$ cat src/rtl/cpu_pkg.sv
// rtl/cpu_pkg.sv - shared CPU widths, encodings and fetch action type
package cpu_pkg;

  localparam int          ADDR_W    = 16;
  localparam int          INSTR_W   = 16;
  localparam int          CNT_W     = 16;
  localparam logic [15:0] NOP_INSTR = 16'h0800;
  localparam logic [15:0] RESET_PC  = 16'h0000;

  // What the fetch stage does on a given edge, highest priority first.
  typedef enum logic [1:0] {
    FETCH_REDIRECT = 2'd0,
    FETCH_HOLD     = 2'd1,
    FETCH_BUBBLE   = 2'd2,
    FETCH_NORMAL   = 2'd3
  } fetch_action_e;

  function automatic fetch_action_e fetch_action(input logic branch_slot,
                                                 input logic load_slot,
                                                 input logic struct_stall,
                                                 input logic imem_ready);
    if (branch_slot)                      return FETCH_REDIRECT;
    else if (load_slot)                   return FETCH_HOLD;
    else if (struct_stall || !imem_ready) return FETCH_BUBBLE;
    else                                  return FETCH_NORMAL;
  endfunction

endpackage

$ cat src/rtl/fetch_stage_if.sv
// rtl/fetch_stage_if.sv - instruction memory fetch bus
interface fetch_stage_if #(
  parameter int ADDR_W  = 16,
  parameter int INSTR_W = 16
);
  logic [ADDR_W-1:0]  imem_addr;
  logic [INSTR_W-1:0] imem_rdata;
  logic               imem_ready;

  // Fetch stage drives the address; memory returns the word and its ready flag.
  modport master (output imem_addr, input imem_rdata, input imem_ready);
  modport slave  (input imem_addr, output imem_rdata, output imem_ready);
endinterface

$ cat src/rtl/fetch_stage_ifid_reg.sv
// rtl/fetch_stage_ifid_reg.sv - IF/ID pipeline register with hold and flush
module ifid_reg
  import cpu_pkg::*;
#(
  parameter int          ADDR_W    = cpu_pkg::ADDR_W,
  parameter int          INSTR_W   = cpu_pkg::INSTR_W,
  parameter logic [15:0] NOP_INSTR = cpu_pkg::NOP_INSTR
) (
  input  logic               clk,
  input  logic               rst,
  input  logic               hold,
  input  logic               flush,
  input  logic [INSTR_W-1:0] d_instr,
  input  logic [ADDR_W-1:0]  d_pc_next,
  output logic [INSTR_W-1:0] ifid_instr,
  output logic [ADDR_W-1:0]  ifid_pc_next,
  output logic               ifid_valid
);

  // Flush beats hold: a bubble replaces whatever was held; pc_next is left as-is on flush.
  always_ff @(posedge clk) begin
    if (rst) begin
      ifid_instr   <= INSTR_W'(NOP_INSTR);
      ifid_pc_next <= '0;
      ifid_valid   <= 1'b0;
    end else if (flush) begin
      ifid_instr   <= INSTR_W'(NOP_INSTR);
      ifid_valid   <= 1'b0;
    end else if (!hold) begin
      ifid_instr   <= d_instr;
      ifid_pc_next <= d_pc_next;
      ifid_valid   <= 1'b1;
    end
  end

endmodule

$ cat src/rtl/fetch_stage.sv
// rtl/fetch_stage.sv - IF stage: PC, next-PC mux, bubble counter, IF/ID register
module fetch_stage
  import cpu_pkg::*;
#(
  parameter int          ADDR_W    = cpu_pkg::ADDR_W,
  parameter int          INSTR_W   = cpu_pkg::INSTR_W,
  parameter logic [15:0] NOP_INSTR = cpu_pkg::NOP_INSTR,
  parameter logic [15:0] RESET_PC  = cpu_pkg::RESET_PC,
  parameter int          CNT_W     = cpu_pkg::CNT_W
) (
  input  logic               clk,
  input  logic               rst,
  input  logic               load_slot,
  input  logic               branch_slot,
  input  logic [ADDR_W-1:0]  branch_target,
  input  logic               struct_stall,
  fetch_stage_if.master      imem,
  output logic [ADDR_W-1:0]  pc,
  output logic [INSTR_W-1:0] ifid_instr,
  output logic [ADDR_W-1:0]  ifid_pc_next,
  output logic               ifid_valid,
  output logic [CNT_W-1:0]   bubble_cnt
);

  fetch_action_e     action;
  logic [ADDR_W-1:0] pc_plus1;
  logic [ADDR_W-1:0] pc_d;
  logic              bubble;

  assign imem.imem_addr = pc;
  assign pc_plus1       = pc + ADDR_W'(1);

  // Decode the per-edge action and select the next PC; branch_target is only
  // looked at on a redirect so an undriven target cannot leak into the PC.
  always_comb begin
    action = fetch_action(branch_slot, load_slot, struct_stall, imem.imem_ready);
    pc_d   = pc;
    bubble = 1'b0;
    case (action)
      FETCH_REDIRECT: begin
        pc_d   = branch_target;
        bubble = 1'b1;
      end
      FETCH_HOLD:   pc_d = pc;
      FETCH_BUBBLE: begin
        pc_d   = pc;
        bubble = 1'b1;
      end
      FETCH_NORMAL: pc_d = pc_plus1;
      default:      pc_d = pc;
    endcase
  end

  // PC register.
  always_ff @(posedge clk) begin
    if (rst) pc <= ADDR_W'(RESET_PC);
    else     pc <= pc_d;
  end

  // Saturating count of injected bubbles.
  always_ff @(posedge clk) begin
    if (rst)                             bubble_cnt <= '0;
    else if (bubble && bubble_cnt != '1) bubble_cnt <= bubble_cnt + CNT_W'(1);
  end

  ifid_reg #(
    .ADDR_W    (ADDR_W),
    .INSTR_W   (INSTR_W),
    .NOP_INSTR (NOP_INSTR)
  ) u_ifid (
    .clk          (clk),
    .rst          (rst),
    .hold         (action == FETCH_HOLD),
    .flush        (bubble),
    .d_instr      (imem.imem_rdata),
    .d_pc_next    (pc_plus1),
    .ifid_instr   (ifid_instr),
    .ifid_pc_next (ifid_pc_next),
    .ifid_valid   (ifid_valid)
  );

endmodule

$ cat src/flat_wrapper.sv
// flat-port wrapper written by rule: the top's interface ports become plain ports
module fetch_stage_flat import cpu_pkg::*;
#(
  parameter int          ADDR_W    = cpu_pkg::ADDR_W,
  parameter int          INSTR_W   = cpu_pkg::INSTR_W,
  parameter logic [15:0] NOP_INSTR = cpu_pkg::NOP_INSTR,
  parameter logic [15:0] RESET_PC  = cpu_pkg::RESET_PC,
  parameter int          CNT_W     = cpu_pkg::CNT_W
)
  (clk, rst, load_slot, branch_slot, branch_target, struct_stall, pc, ifid_instr, ifid_pc_next, ifid_valid, bubble_cnt, imem_imem_addr, imem_imem_rdata, imem_imem_ready);
  fetch_stage_if #(.ADDR_W(ADDR_W), .INSTR_W(INSTR_W)) imem_i ();
  input  logic clk;
  input  logic rst;
  input  logic load_slot;
  input  logic branch_slot;
  input  logic [ADDR_W-1:0] branch_target;
  input  logic struct_stall;
  output logic [ADDR_W-1:0] pc;
  output logic [INSTR_W-1:0] ifid_instr;
  output logic [ADDR_W-1:0] ifid_pc_next;
  output logic ifid_valid;
  output logic [CNT_W-1:0] bubble_cnt;
  output wire logic [$bits(imem_i.imem_addr)-1:0] imem_imem_addr;
  input wire logic [$bits(imem_i.imem_rdata)-1:0] imem_imem_rdata;
  input wire logic [$bits(imem_i.imem_ready)-1:0] imem_imem_ready;
  assign imem_imem_addr = imem_i.imem_addr;
  assign imem_i.imem_rdata = imem_imem_rdata;
  assign imem_i.imem_ready = imem_imem_ready;
  fetch_stage #(.ADDR_W(ADDR_W), .INSTR_W(INSTR_W), .NOP_INSTR(NOP_INSTR), .RESET_PC(RESET_PC), .CNT_W(CNT_W)) u_core (.clk(clk), .rst(rst), .load_slot(load_slot), .branch_slot(branch_slot), .branch_target(branch_target), .struct_stall(struct_stall), .imem(imem_i), .pc(pc), .ifid_instr(ifid_instr), .ifid_pc_next(ifid_pc_next), .ifid_valid(ifid_valid), .bubble_cnt(bubble_cnt));
endmodule
$ cat config.mk
export PLATFORM = asap7
export DESIGN_NAME = fetch_stage_flat
export DESIGN_NICKNAME = d
export VERILOG_FILES = /design/src/rtl/cpu_pkg.sv /design/src/rtl/fetch_stage_if.sv /design/src/rtl/fetch_stage_ifid_reg.sv /design/src/rtl/fetch_stage.sv /design/src/flat_wrapper.sv
export SDC_FILE = /design/constraint.sdc
export NUM_CORES = 1
export LEC_CHECK = 0
export ABC_AREA = 1
export ABC_CLOCK_PERIOD_IN_PS = 1070
export BUFFER_PORTS_ARGS = -buffer_cell BUFx2_ASAP7_75t_R
export CAP_MARGIN = 25
export CORE_AREA = 1 1 10.7 10.9
export CORNER = WC
export CTS_CLUSTER_DIAMETER = 10
export DETAILED_ROUTE_END_ITERATION = 10
export DIE_AREA = 0 0 11.7 11.9
export PLACE_DENSITY = 0.86
export SLEW_MARGIN = 15
export SYNTH_ARGS = -nofsm -noshare
export SYNTH_HDL_FRONTEND = slang
export SYNTH_SLANG_ARGS = --single-unit
$ cat constraint.sdc
# times in ps, capacitances in fF
create_clock -name clk -period 1070 [get_ports clk]
set_clock_uncertainty 15 [all_clocks]
set_input_delay 53.5 -clock clk [delete_from_list [all_inputs] [get_ports clk]]
set_output_delay 53.5 -clock clk [all_outputs]
set_load 2 [all_outputs]
==> flow_summary.ini, run 1 <==
[finish]
syn_to_final_growth_pct = 23.7
num_antenna_cells = 0
fin_util = 0.698
nFillCells = 495
post-route-cell-area_um2 = 65.5
stdcell_count = 674
final_nets = 639
drive_gt1_frac = 0.394

[power_and_ir_drop]
p_leak_nw = 835
power_frac_seq = 0.520
peakVddDrop_mv = 0.551
p_sw_frac = 0.281
clock_power_share = 0.267
internal_power_w = 0.0000835
p_sw_w = 0.0000330
p_per_area_nw_per_um2 = 1790
power_frac_comb = 0.213

[placement]
io_buffers = 118
place_inst = 615
dp_hpwl_um = 827
place_area_um2 = 61.0
pre_cts_ws_ps = 475
finalWeightedCongestion = 0.545

[global_routing]
grt_use_m2 = 0.205
use_m3 = 0.202
grt_use_total = 0.101
grt-ovfl-total = 0
gr-usage-m4 = 0.0526
top_usage_layer = M2
grt_pass1_wl_um = 1820
grt_max_degree = 31
grt_pass1_vias = 4070

[critical_path]
crit_chain = NOR2x2 -> NAND2x2 -> NOR2x2 -> AOI21x1 -> BUFx2 -> INVx2 -> OAI21x1 -> AND2x2
cp_common_cell = NOR2x2
r2r_cells = 8
cp_slowest_cell = DFFHQNx1
critPathMaxStageDelay_ps = 107
crit_type = reg -> reg
worstSetupStartpointType = flip-flop
critical_path_arrival_ps = 580
required_ps = 1128
setup.worst_path.end_class = flip-flop
path_max_fanout = 17

[synthesis]
mappedNetlistArea_um2 = 53.0
synth_warnings = 1
synthCells = 457
seq_area_frac_synth = 0.358
avgSynthCellArea_um2 = 0.116
synth-seq-cells = 65
yosysUniqueCellTypes = 23
synth_nets = 495

[hold_path]
whs_path_depth = 3
hold_class = in -> reg

[floorplanning]
die-area_um2 = 139
core_area_um2 = 94.0
ios = 119
start_util = 0.564
die_height_um = 11.9
fp.dieW_um = 11.7
rows = 36

[sta]
period_needed_ps = 522
period_share = 0.487
setup_tns_ps = 0
setup_violations = 0
fmaxAchievable_mhz = 1920
rsz0062_at_grt = no
hold_viol_final = 0
drv_slew = 0
worst_pin_slew_ps = 256
timing.slew.headroom = 0.201
setup_slack_ps = 548

[detailed_routing]
via_count = 4132
drt-initial-drc-count = 54
post_drt_wl_per_cell_um = 1.65
ant_nets = 0
drc = 0
avgViaCountPerCell = 6.13
totalWireLength_um = 1110
firstDrtPassIters = 3

[run_status]
run_status = completed

[clock_network]
cts_tree = built
cts_setup_buffers = 0
clockBufferDepth = 2
cts-buffers-inserted = 9
clock_sinks = 65
root_buffer = BUFx2
clk_latency_ps = 93
path_clk_slew_ps = 47
htreeDepth = 3

[job]
maxCapViolCount = 0
## layout by cell type (no fill, tap or decap), drive strengths merged, types with 3 or more instances in the layout
master	synthesis	routed
NOR2	45	45
OAI21	17	17
BUF	35	180
NAND2	49	49
AND2	29	29
AOI21	53	53
AND3	21	21
OR3	4	4
AO21	37	37
NAND3	3	3
INV	82	82
XOR2	3	3
DFFHQN	65	65
OA21	13	13
## sequential cells by signal, summed over array words and instances, names as in the netlist
register	flops
u_core.imem.imem_addr	16
u_core.u_ifid.ifid_pc_next	16
u_core.u_ifid.ifid_instr	16
u_core.bubble_cnt	16
u_core.u_ifid.ifid_valid	1
## final timing paths
check | start | end | slack [ps]
worst max-delay path | u_core.bubble_cnt[0] | u_core.bubble_cnt[6] | 548
worst min-delay path | rst | u_core.bubble_cnt[9] | 7
worst max register to register | u_core.bubble_cnt[0] | u_core.bubble_cnt[6] | 548
worst min register to register | u_core.imem.imem_addr[11] | u_core.imem.imem_addr[11] | 88
## cells by family (layout without fill, tap and decap cells)
kind of cell | after synthesis | after routing | synth area share
simple gates | 152 | 152 | 0.268
compound gates | 120 | 120 | 0.240
buf+inv | 117 | 262 | 0.125
flops | 65 | 65 | 0.358
xor+xnor | 3 | 3 | 0.00908
## Yosys cell counts
cell type / n / share of area
AND2x2: 26 / 0.043
AND2x4: 3 / 0.0083
AND3x1: 21 / 0.035
AO21x1: 37 / 0.061
AOI21x1: 53 / 0.12
BUFx12f: 1 / 0.0050
BUFx2: 29 / 0.040
BUFx3: 3 / 0.0050
BUFx6f: 2 / 0.0055
DFFHQNx1: 65 / 0.36
INVx1: 78 / 0.064
INVx2: 2 / 0.0022
INVx4: 2 / 0.0033
NAND2x1: 45 / 0.074
NAND2x2: 4 / 0.011
NAND3x1: 3 / 0.0091
NOR2x1: 42 / 0.069
NOR2x2: 3 / 0.0083
NOR3x1: 1 / 0.0030
OA21x2: 13 / 0.025
OAI21x1: 17 / 0.037
OR3x1: 4 / 0.0066
XOR2x2: 3 / 0.0091
## worst max-delay path, delay by kind of cell, from the launching register on
| kind | cells | cell delay, ps |
|---|---|---|
| DFF | 1 | 107 |
| and+or+nand+nor | 4 | 151 |
| buffers and inverters | 2 | 146 |
| AOI/OAI and AO/OA | 2 | 79 |
## what timing repair did
action	CTS	global route
hold buffers	32	15
resized for setup	0	0
endpoints found under the hold margin	33	14
## final cells by class
type | count | area [µm²] | share of cell area
repair buffers | 168 | 12.2 | 0.187
multi-input cells | 275 | 27.4 | 0.418
well taps | 72 | 2.10 | 0.0320
clock buffers | 12 | 1.14 | 0.0174
flip-flops and latches | 65 | 19.0 | 0.289
inverters | 82 | 3.72 | 0.0567
## metrics by stage
step / power [W] / hold slack (ps)
global route: 0.000121 / 0.343
detailed placement: 0.0000860 / 81.9
CTS: 0.000117 / 0.314
global placement: 0.0000857 / 81.4
finish: 0.000117 / 7.19
floorplan: 0.0000806 / 51.4
## layer usage
metal / up-vias / wire [µm]
M3: 264 / 529
M5: 0 / 47
M4: 62 / 151
M1: 1690 / -
M2: 2116 / 385
M7: - / 0
M6: 0 / 0
## power groups by stage
stage / sequential [W] / clock, W / combinational (W)
after floorplan: 0.0000631 / 0 / 0.0000175
after global placement: 0.0000634 / 0 / 0.0000223
after detailed placement: 0.0000634 / 0 / 0.0000226
after CTS: 0.0000610 / 0.0000315 / 0.0000242
after global routing: 0.0000612 / 0.0000333 / 0.0000262
final: 0.0000610 / 0.0000314 / 0.0000249
(Power assumes the default switching activity.)
==> inputs of run 2 (changes only) <==
- ABC_CLOCK_PERIOD_IN_PS: 1070 -> 443
- CORE_AREA: 1 1 10.7 10.9 -> 1 1 11.7 11.9
- DIE_AREA: 0 0 11.7 11.9 -> 0 0 12.7 12.9
- PLACE_DENSITY: 0.86 -> 0.76
- clock period: 1070 -> 443 ps (I/O delays scaled with it)
==> run 2 against run 1 <==
Effect of this change: largest cell class unchanged; total power rose to 2.8 times the previous value; utilization fell by 9.4 points; cell area rose by 5.8%.
==> flow_summary.ini, run 2 (same netlist as run 1, synthesis figures left out) <==
[run_status]
run_status = completed

[power_and_ir_drop]
p_per_area_nw_per_um2 = 4710
p_leak_nw = 896
design_power_total_w = 0.000327
peakVddDrop_mv = 2.83

[global_routing]
grt_use_total = 0.0848
grt_pass1_vias = 4188
grt-ovfl-total = 0
grt_pass1_wl_um = 1830
grt_max_degree = 40

[clock_network]
root_buffer = BUFx4
clk_latency_ps = 90
clock_sinks = 65
cts_tree = built
clockBufferDepth = 2
cts-buffers-inserted = 9
htreeDepth = 3
path_clk_slew_ps = 34

[sta]
worst_pin_slew_ps = 211
setup_tns_ps = 0
rsz0062_at_grt = no
period_needed_ps = 424
timing.slew.headroom = 0.342
hold_viol_final = 0
drv_slew = 0
fmaxAchievable_mhz = 2360
period_share = 0.957
setup_violations = 0

[critical_path]
critical_path_arrival_ps = 474
path_max_fanout = 5
worstSetupStartpointType = flip-flop
required_ps = 493
setup.worst_path.end_class = flip-flop
crit_type = reg -> reg

[finish]
multi_input_area_um2 = 27.4
post-route-cell-area_um2 = 69.4
final_nets = 672
nFillCells = 584
layout_commonest_cell = BUFx2
drive_gt1_frac = 0.430
num_antenna_cells = 0
mostFrequentLayoutCells = 199 x BUFx2, 77 x INVx1, 65 x DFFHQNx1
regArea_um2 = 19.0
syn_to_final_growth_pct = 30.9

[detailed_routing]
avgViaCountPerCell = 5.90
wl_m2_um = 416
via_count = 4242
firstDrtPassIters = 3
totalWireLength_um = 1130
ant_nets = 0
m4_length_um = 116
wl_m3_um = 540
drt-initial-drc-count = 69
drc = 0
post_drt_wl_per_cell_um = 1.57

[placement]
dp_hpwl_um = 823
finalWeightedCongestion = 0.535
io_buffers = 118
place_area_um2 = 62.1

[floorplanning]
fp.dieW_um = 12.7
die_height_um = 12.9
die-area_um2 = 164
start_util = 0.461
ios = 119
core_area_um2 = 115
rows = 40

[job]
maxCapViolCount = 0

[hold_path]
hold_class = in -> reg
==> run 2: metrics by stage <==
| step | hold slack [ps] | setup WS, ps | cells | utilization |
|---|---|---|---|---|
| after global placement | 49.7 | 23.6 | 633 | 0.541 |
| final | 3.17 | 19.0 | 719 | 0.604 |
| after global routing | 0.474 | 2.41 | 719 | 0.604 |
| after detailed placement | 49.9 | 16.0 | 633 | 0.541 |
| after CTS | 0.337 | 8.79 | 711 | 0.598 |
| after floorplan | 20.1 | 49.9 | 457 | - |
==> run 2: per-layer routing <==
| layer | share of wire | global-route usage |
|---|---|---|
| M7 | 0 | 0 |
| M6 | 0 | 0 |
| M5 | 0.048 | 0.0371 |
| M4 | 0.10 | 0.0344 |
| M3 | 0.48 | 0.173 |
| M2 | 0.37 | 0.170 |
==> run 2: repair_timing <==
action	4_1_cts	5_1_grt
setup endpoints to repair	0	3
hold endpoints to repair	36	7
gates resized for setup	0	1
hold buffers	62	7
setup buffers	0	1
==> run 2: layout make-up <==
type,count,share of cell area
clock buffer,14,0.0275
clock inverter,2,0.00252
inverter,82,0.0536
multi-input combinational,275,0.396
sequential,65,0.273
tap,80,0.0336
timing repair buffer,201,0.214
==> run 2: worst paths after layout <==
| path | end | slack (ps) | depth (start not counted) | from |
|---|---|---|---|---|
| min | u_core.imem.imem_addr[12] | 3 | 5 | branch_target[12] |
| min reg2reg | u_core.imem.imem_addr[11] | 84 | 2 | u_core.imem.imem_addr[11] |
| max reg2reg | u_core.u_ifid.ifid_pc_next[5] | 19 | 7 | u_core.imem.imem_addr[0] |
| max | u_core.u_ifid.ifid_pc_next[5] | 19 | 7 | u_core.imem.imem_addr[0] |
==> run 2: critical path, cell delays in order, from the launching register on <==
cell and delay, ps:
DFFHQNx1 101, NOR2x1 51, NAND2x2 39, NOR2x2 33, NAND2x1 49, INVx1 32, OR3x1 57, AOI21x1 21
==> run 2: power breakdown <==
part | switching (W) | internal (W) | leakage, nW
sequential | 0.00000463 | 0.000143 | 171
clock | 0.0000498 | 0.0000663 | 38.0
combinational | 0.0000325 | 0.0000297 | 687
==> inputs of run 3 (changes only) <==
- CORE_AREA: 1 1 11.7 11.9 -> 1 1 12.1 12.3
- DIE_AREA: 0 0 12.7 12.9 -> 0 0 13.1 13.3
- HOLD_SLACK_MARGIN: unset -> 12.0
- PLACE_DENSITY: 0.76 -> 0.77
- SYNTH_HIERARCHICAL: unset -> 1
- SYNTH_MINIMUM_KEEP_SIZE: unset -> 0
==> run 3 against run 2 <==
Effect of this change: sequential cell count is the same; largest cell class unchanged; maximum frequency grew 2.1%; global-route usage grew 0.50 points; critical path type unchanged; total power shrank 0.61%; count of clock-buffer cells in the layout shrank 2.
==> flow_summary.ini, run 3 <==
[run_status]
run_status = completed

[synthesis]
synth_area_leaders = DFFHQNx1 32%, NAND2x1 11%, AOI21x1 10%
synth.most_common_cell = INVx1
synth-seq-cells = 65
synth_warnings = 34
synth_top_cell_by_area = DFFHQNx1
avgSynthCellArea_um2 = 0.119
mappedNetlistArea_um2 = 58.6
seq_area_frac_synth = 0.323
synth_common_cells = 82 x INVx1, 72 x NAND2x1, 65 x DFFHQNx1, 51 x AOI21x1, 46 x NOR2x1
yosysTopAreaCellShare = 0.323
synth_ff_type = DFFHQNx1
synth_nets = 530
async_reset_ff_frac = 0
synthCells = 492
yosysUniqueCellTypes = 27

[clock_network]
cts_tree = built
clk_latency_ps = 91
clockBufferDepth = 2
path_clk_slew_ps = 33
cts-buffers-inserted = 9
htreeDepth = 3
cts_setup_buffers = 0
clock_sinks = 65
root_buffer = BUFx4

[floorplanning]
core_area_um2 = 123
fp.dieW_um = 13.1
die_height_um = 13.3
ios = 119
start_util = 0.478
die-area_um2 = 174
rows = 41

[sta]
worst_pin_slew_ps = 172
setup_tns_ps = 0
period_share = 0.937
fmaxAchievable_mhz = 2410
setup_violations = 0
rsz0062_at_grt = no
drv_slew = 0
timing.slew.headroom = 0.462
period_needed_ps = 415
hold_ws_ps = 20.5
hold_viol_final = 0

[power_and_ir_drop]
p_leak_nw = 940
design_power_total_w = 0.000325
p_per_area_nw_per_um2 = 4230
peakVddDrop_mv = 2.53

[finish]
nFillCells = 638
multi_input_area_um2 = 32.0
regArea_um2 = 19.0
num_antenna_cells = 0
layout_commonest_cell = BUFx2
syn_to_final_growth_pct = 31.0
final_nets = 748
mostFrequentLayoutCells = 239 x BUFx2, 82 x INVx1, 72 x NAND2x1
fin_util = 0.627
drive_gt1_frac = 0.453

[global_routing]
grt_max_degree = 36
grt-ovfl-total = 0
grt_pass1_wl_um = 2050
grt_pass1_vias = 4562
grt_use_total = 0.0898

[critical_path]
critical_path_arrival_ps = 476
path_max_fanout = 6
crit_type = reg -> reg
required_ps = 504
regToRegSetupSlack_ps = 28
setup.worst_path.end_class = flip-flop
worstSetupStartpointType = flip-flop

[detailed_routing]
firstDrtPassIters = 4
drt-initial-drc-count = 72
wl_m3_um = 571
drc = 0
via_count = 4682
m4_length_um = 132
wl_m2_um = 478
totalWireLength_um = 1240
avgViaCountPerCell = 5.89
ant_nets = 0
post_drt_wl_per_cell_um = 1.56

[job]
maxCapViolCount = 0

[placement]
io_buffers = 118
finalWeightedCongestion = 0.551
dp_hpwl_um = 899

[hold_path]
hold_class = in -> reg
run 3: changes by cell type in the layout (fill, tap and decap cells not counted), sizes merged, moves of 7 or more:
| cell | previous run | this run |
|---|---|---|
| OAI21 | 17 | 25 |
| XOR2 | 3 | 10 |
| NAND2 | 49 | 76 |
| BUF | 215 | 255 |
| INV | 84 | 91 |
| AND2 | 29 | 21 |
| AOI211 | 0 | 9 |
| AO21 | 37 | 26 |
| NOR2 | 45 | 57 |
| OA21 | 13 | 6 |
| AND3 | 21 | 4 |
run 3: path summary, 6_finish.rpt:
kind | startpoint | to | depth (start not counted)
max | u_core/imem.imem_addr[1] | u_core/imem.imem_addr[7] | 7
min | rst | u_core/bubble_cnt[9] | 3
max reg2reg | u_core/imem.imem_addr[1] | u_core/imem.imem_addr[7] | 7
min reg2reg | u_core/bubble_cnt[15] | u_core/bubble_cnt[15] | 1
run 3: power breakdown:
part           internal [W]  leakage (nW)  switching (W)
registers          0.000144           173     0.00000528
clock network     0.0000465          26.4      0.0000475
logic             0.0000378           741      0.0000423
total              0.000229           940      0.0000951
run 3: critical path, stage by stage (launching register included):
cell and delay, ps:
DFFHQNx1 112, NOR2x2 39, NAND2x2 44, NOR2x1 48, XOR2x2 66, NOR2x1 20
AOI211x1 25, BUFx2 31
run 3: per-stage QoR:
stage | instances | instance area, µm² | setup slack (ps)
6_report | 795 | 76.8 | 27.8
5_1_grt | 795 | 76.8 | 8.59
4_1_cts | 795 | 76.8 | 10.5
3_5_place_dp | 673 | 67.3 | 19.1
3_3_place_gp | 673 | 67.3 | 28.0
2_1_floorplan | 492 | 58.6 | 52.1
run 3: kinds of logic (layout without fill, tap and decap cells):
logic type             count (synthesis)  count (layout)  share of synthesized area
XOR/XNOR                              10              10                     0.0274
AO/OA/AOI/OAI                        119             119                      0.233
buffers and inverters                125             346                      0.131
AND/OR/NAND/NOR                      173             173                      0.286
flip-flops                            65              65                      0.323
run 3: layer usage:
metal	vias to the layer above	part of all wire	track usage
M1	1935	-	-
M2	2409	0.39	0.203
M3	269	0.46	0.175
M4	69	0.11	0.0299
M5	0	0.044	0.0331
M6	0	0	0
M7	-	0	0
run 3: what timing repair did:
item,CTS,global route
hold buffers,108,0
endpoints found under the hold margin,37,0
setup endpoints to repair,0,6
resized for setup,0,1
run 3: area by class of cell:
| cell class | instances | share of cell area |
|---|---|---|
| Sequential cell | 65 | 0.247 |
| Clock inverter | 2 | 0.00190 |
| Tap cell | 82 | 0.0311 |
| Inverter | 89 | 0.0528 |
| Timing Repair Buffer | 243 | 0.232 |
| Multi-Input combinational cell | 302 | 0.417 |
| Clock buffer | 12 | 0.0182 |
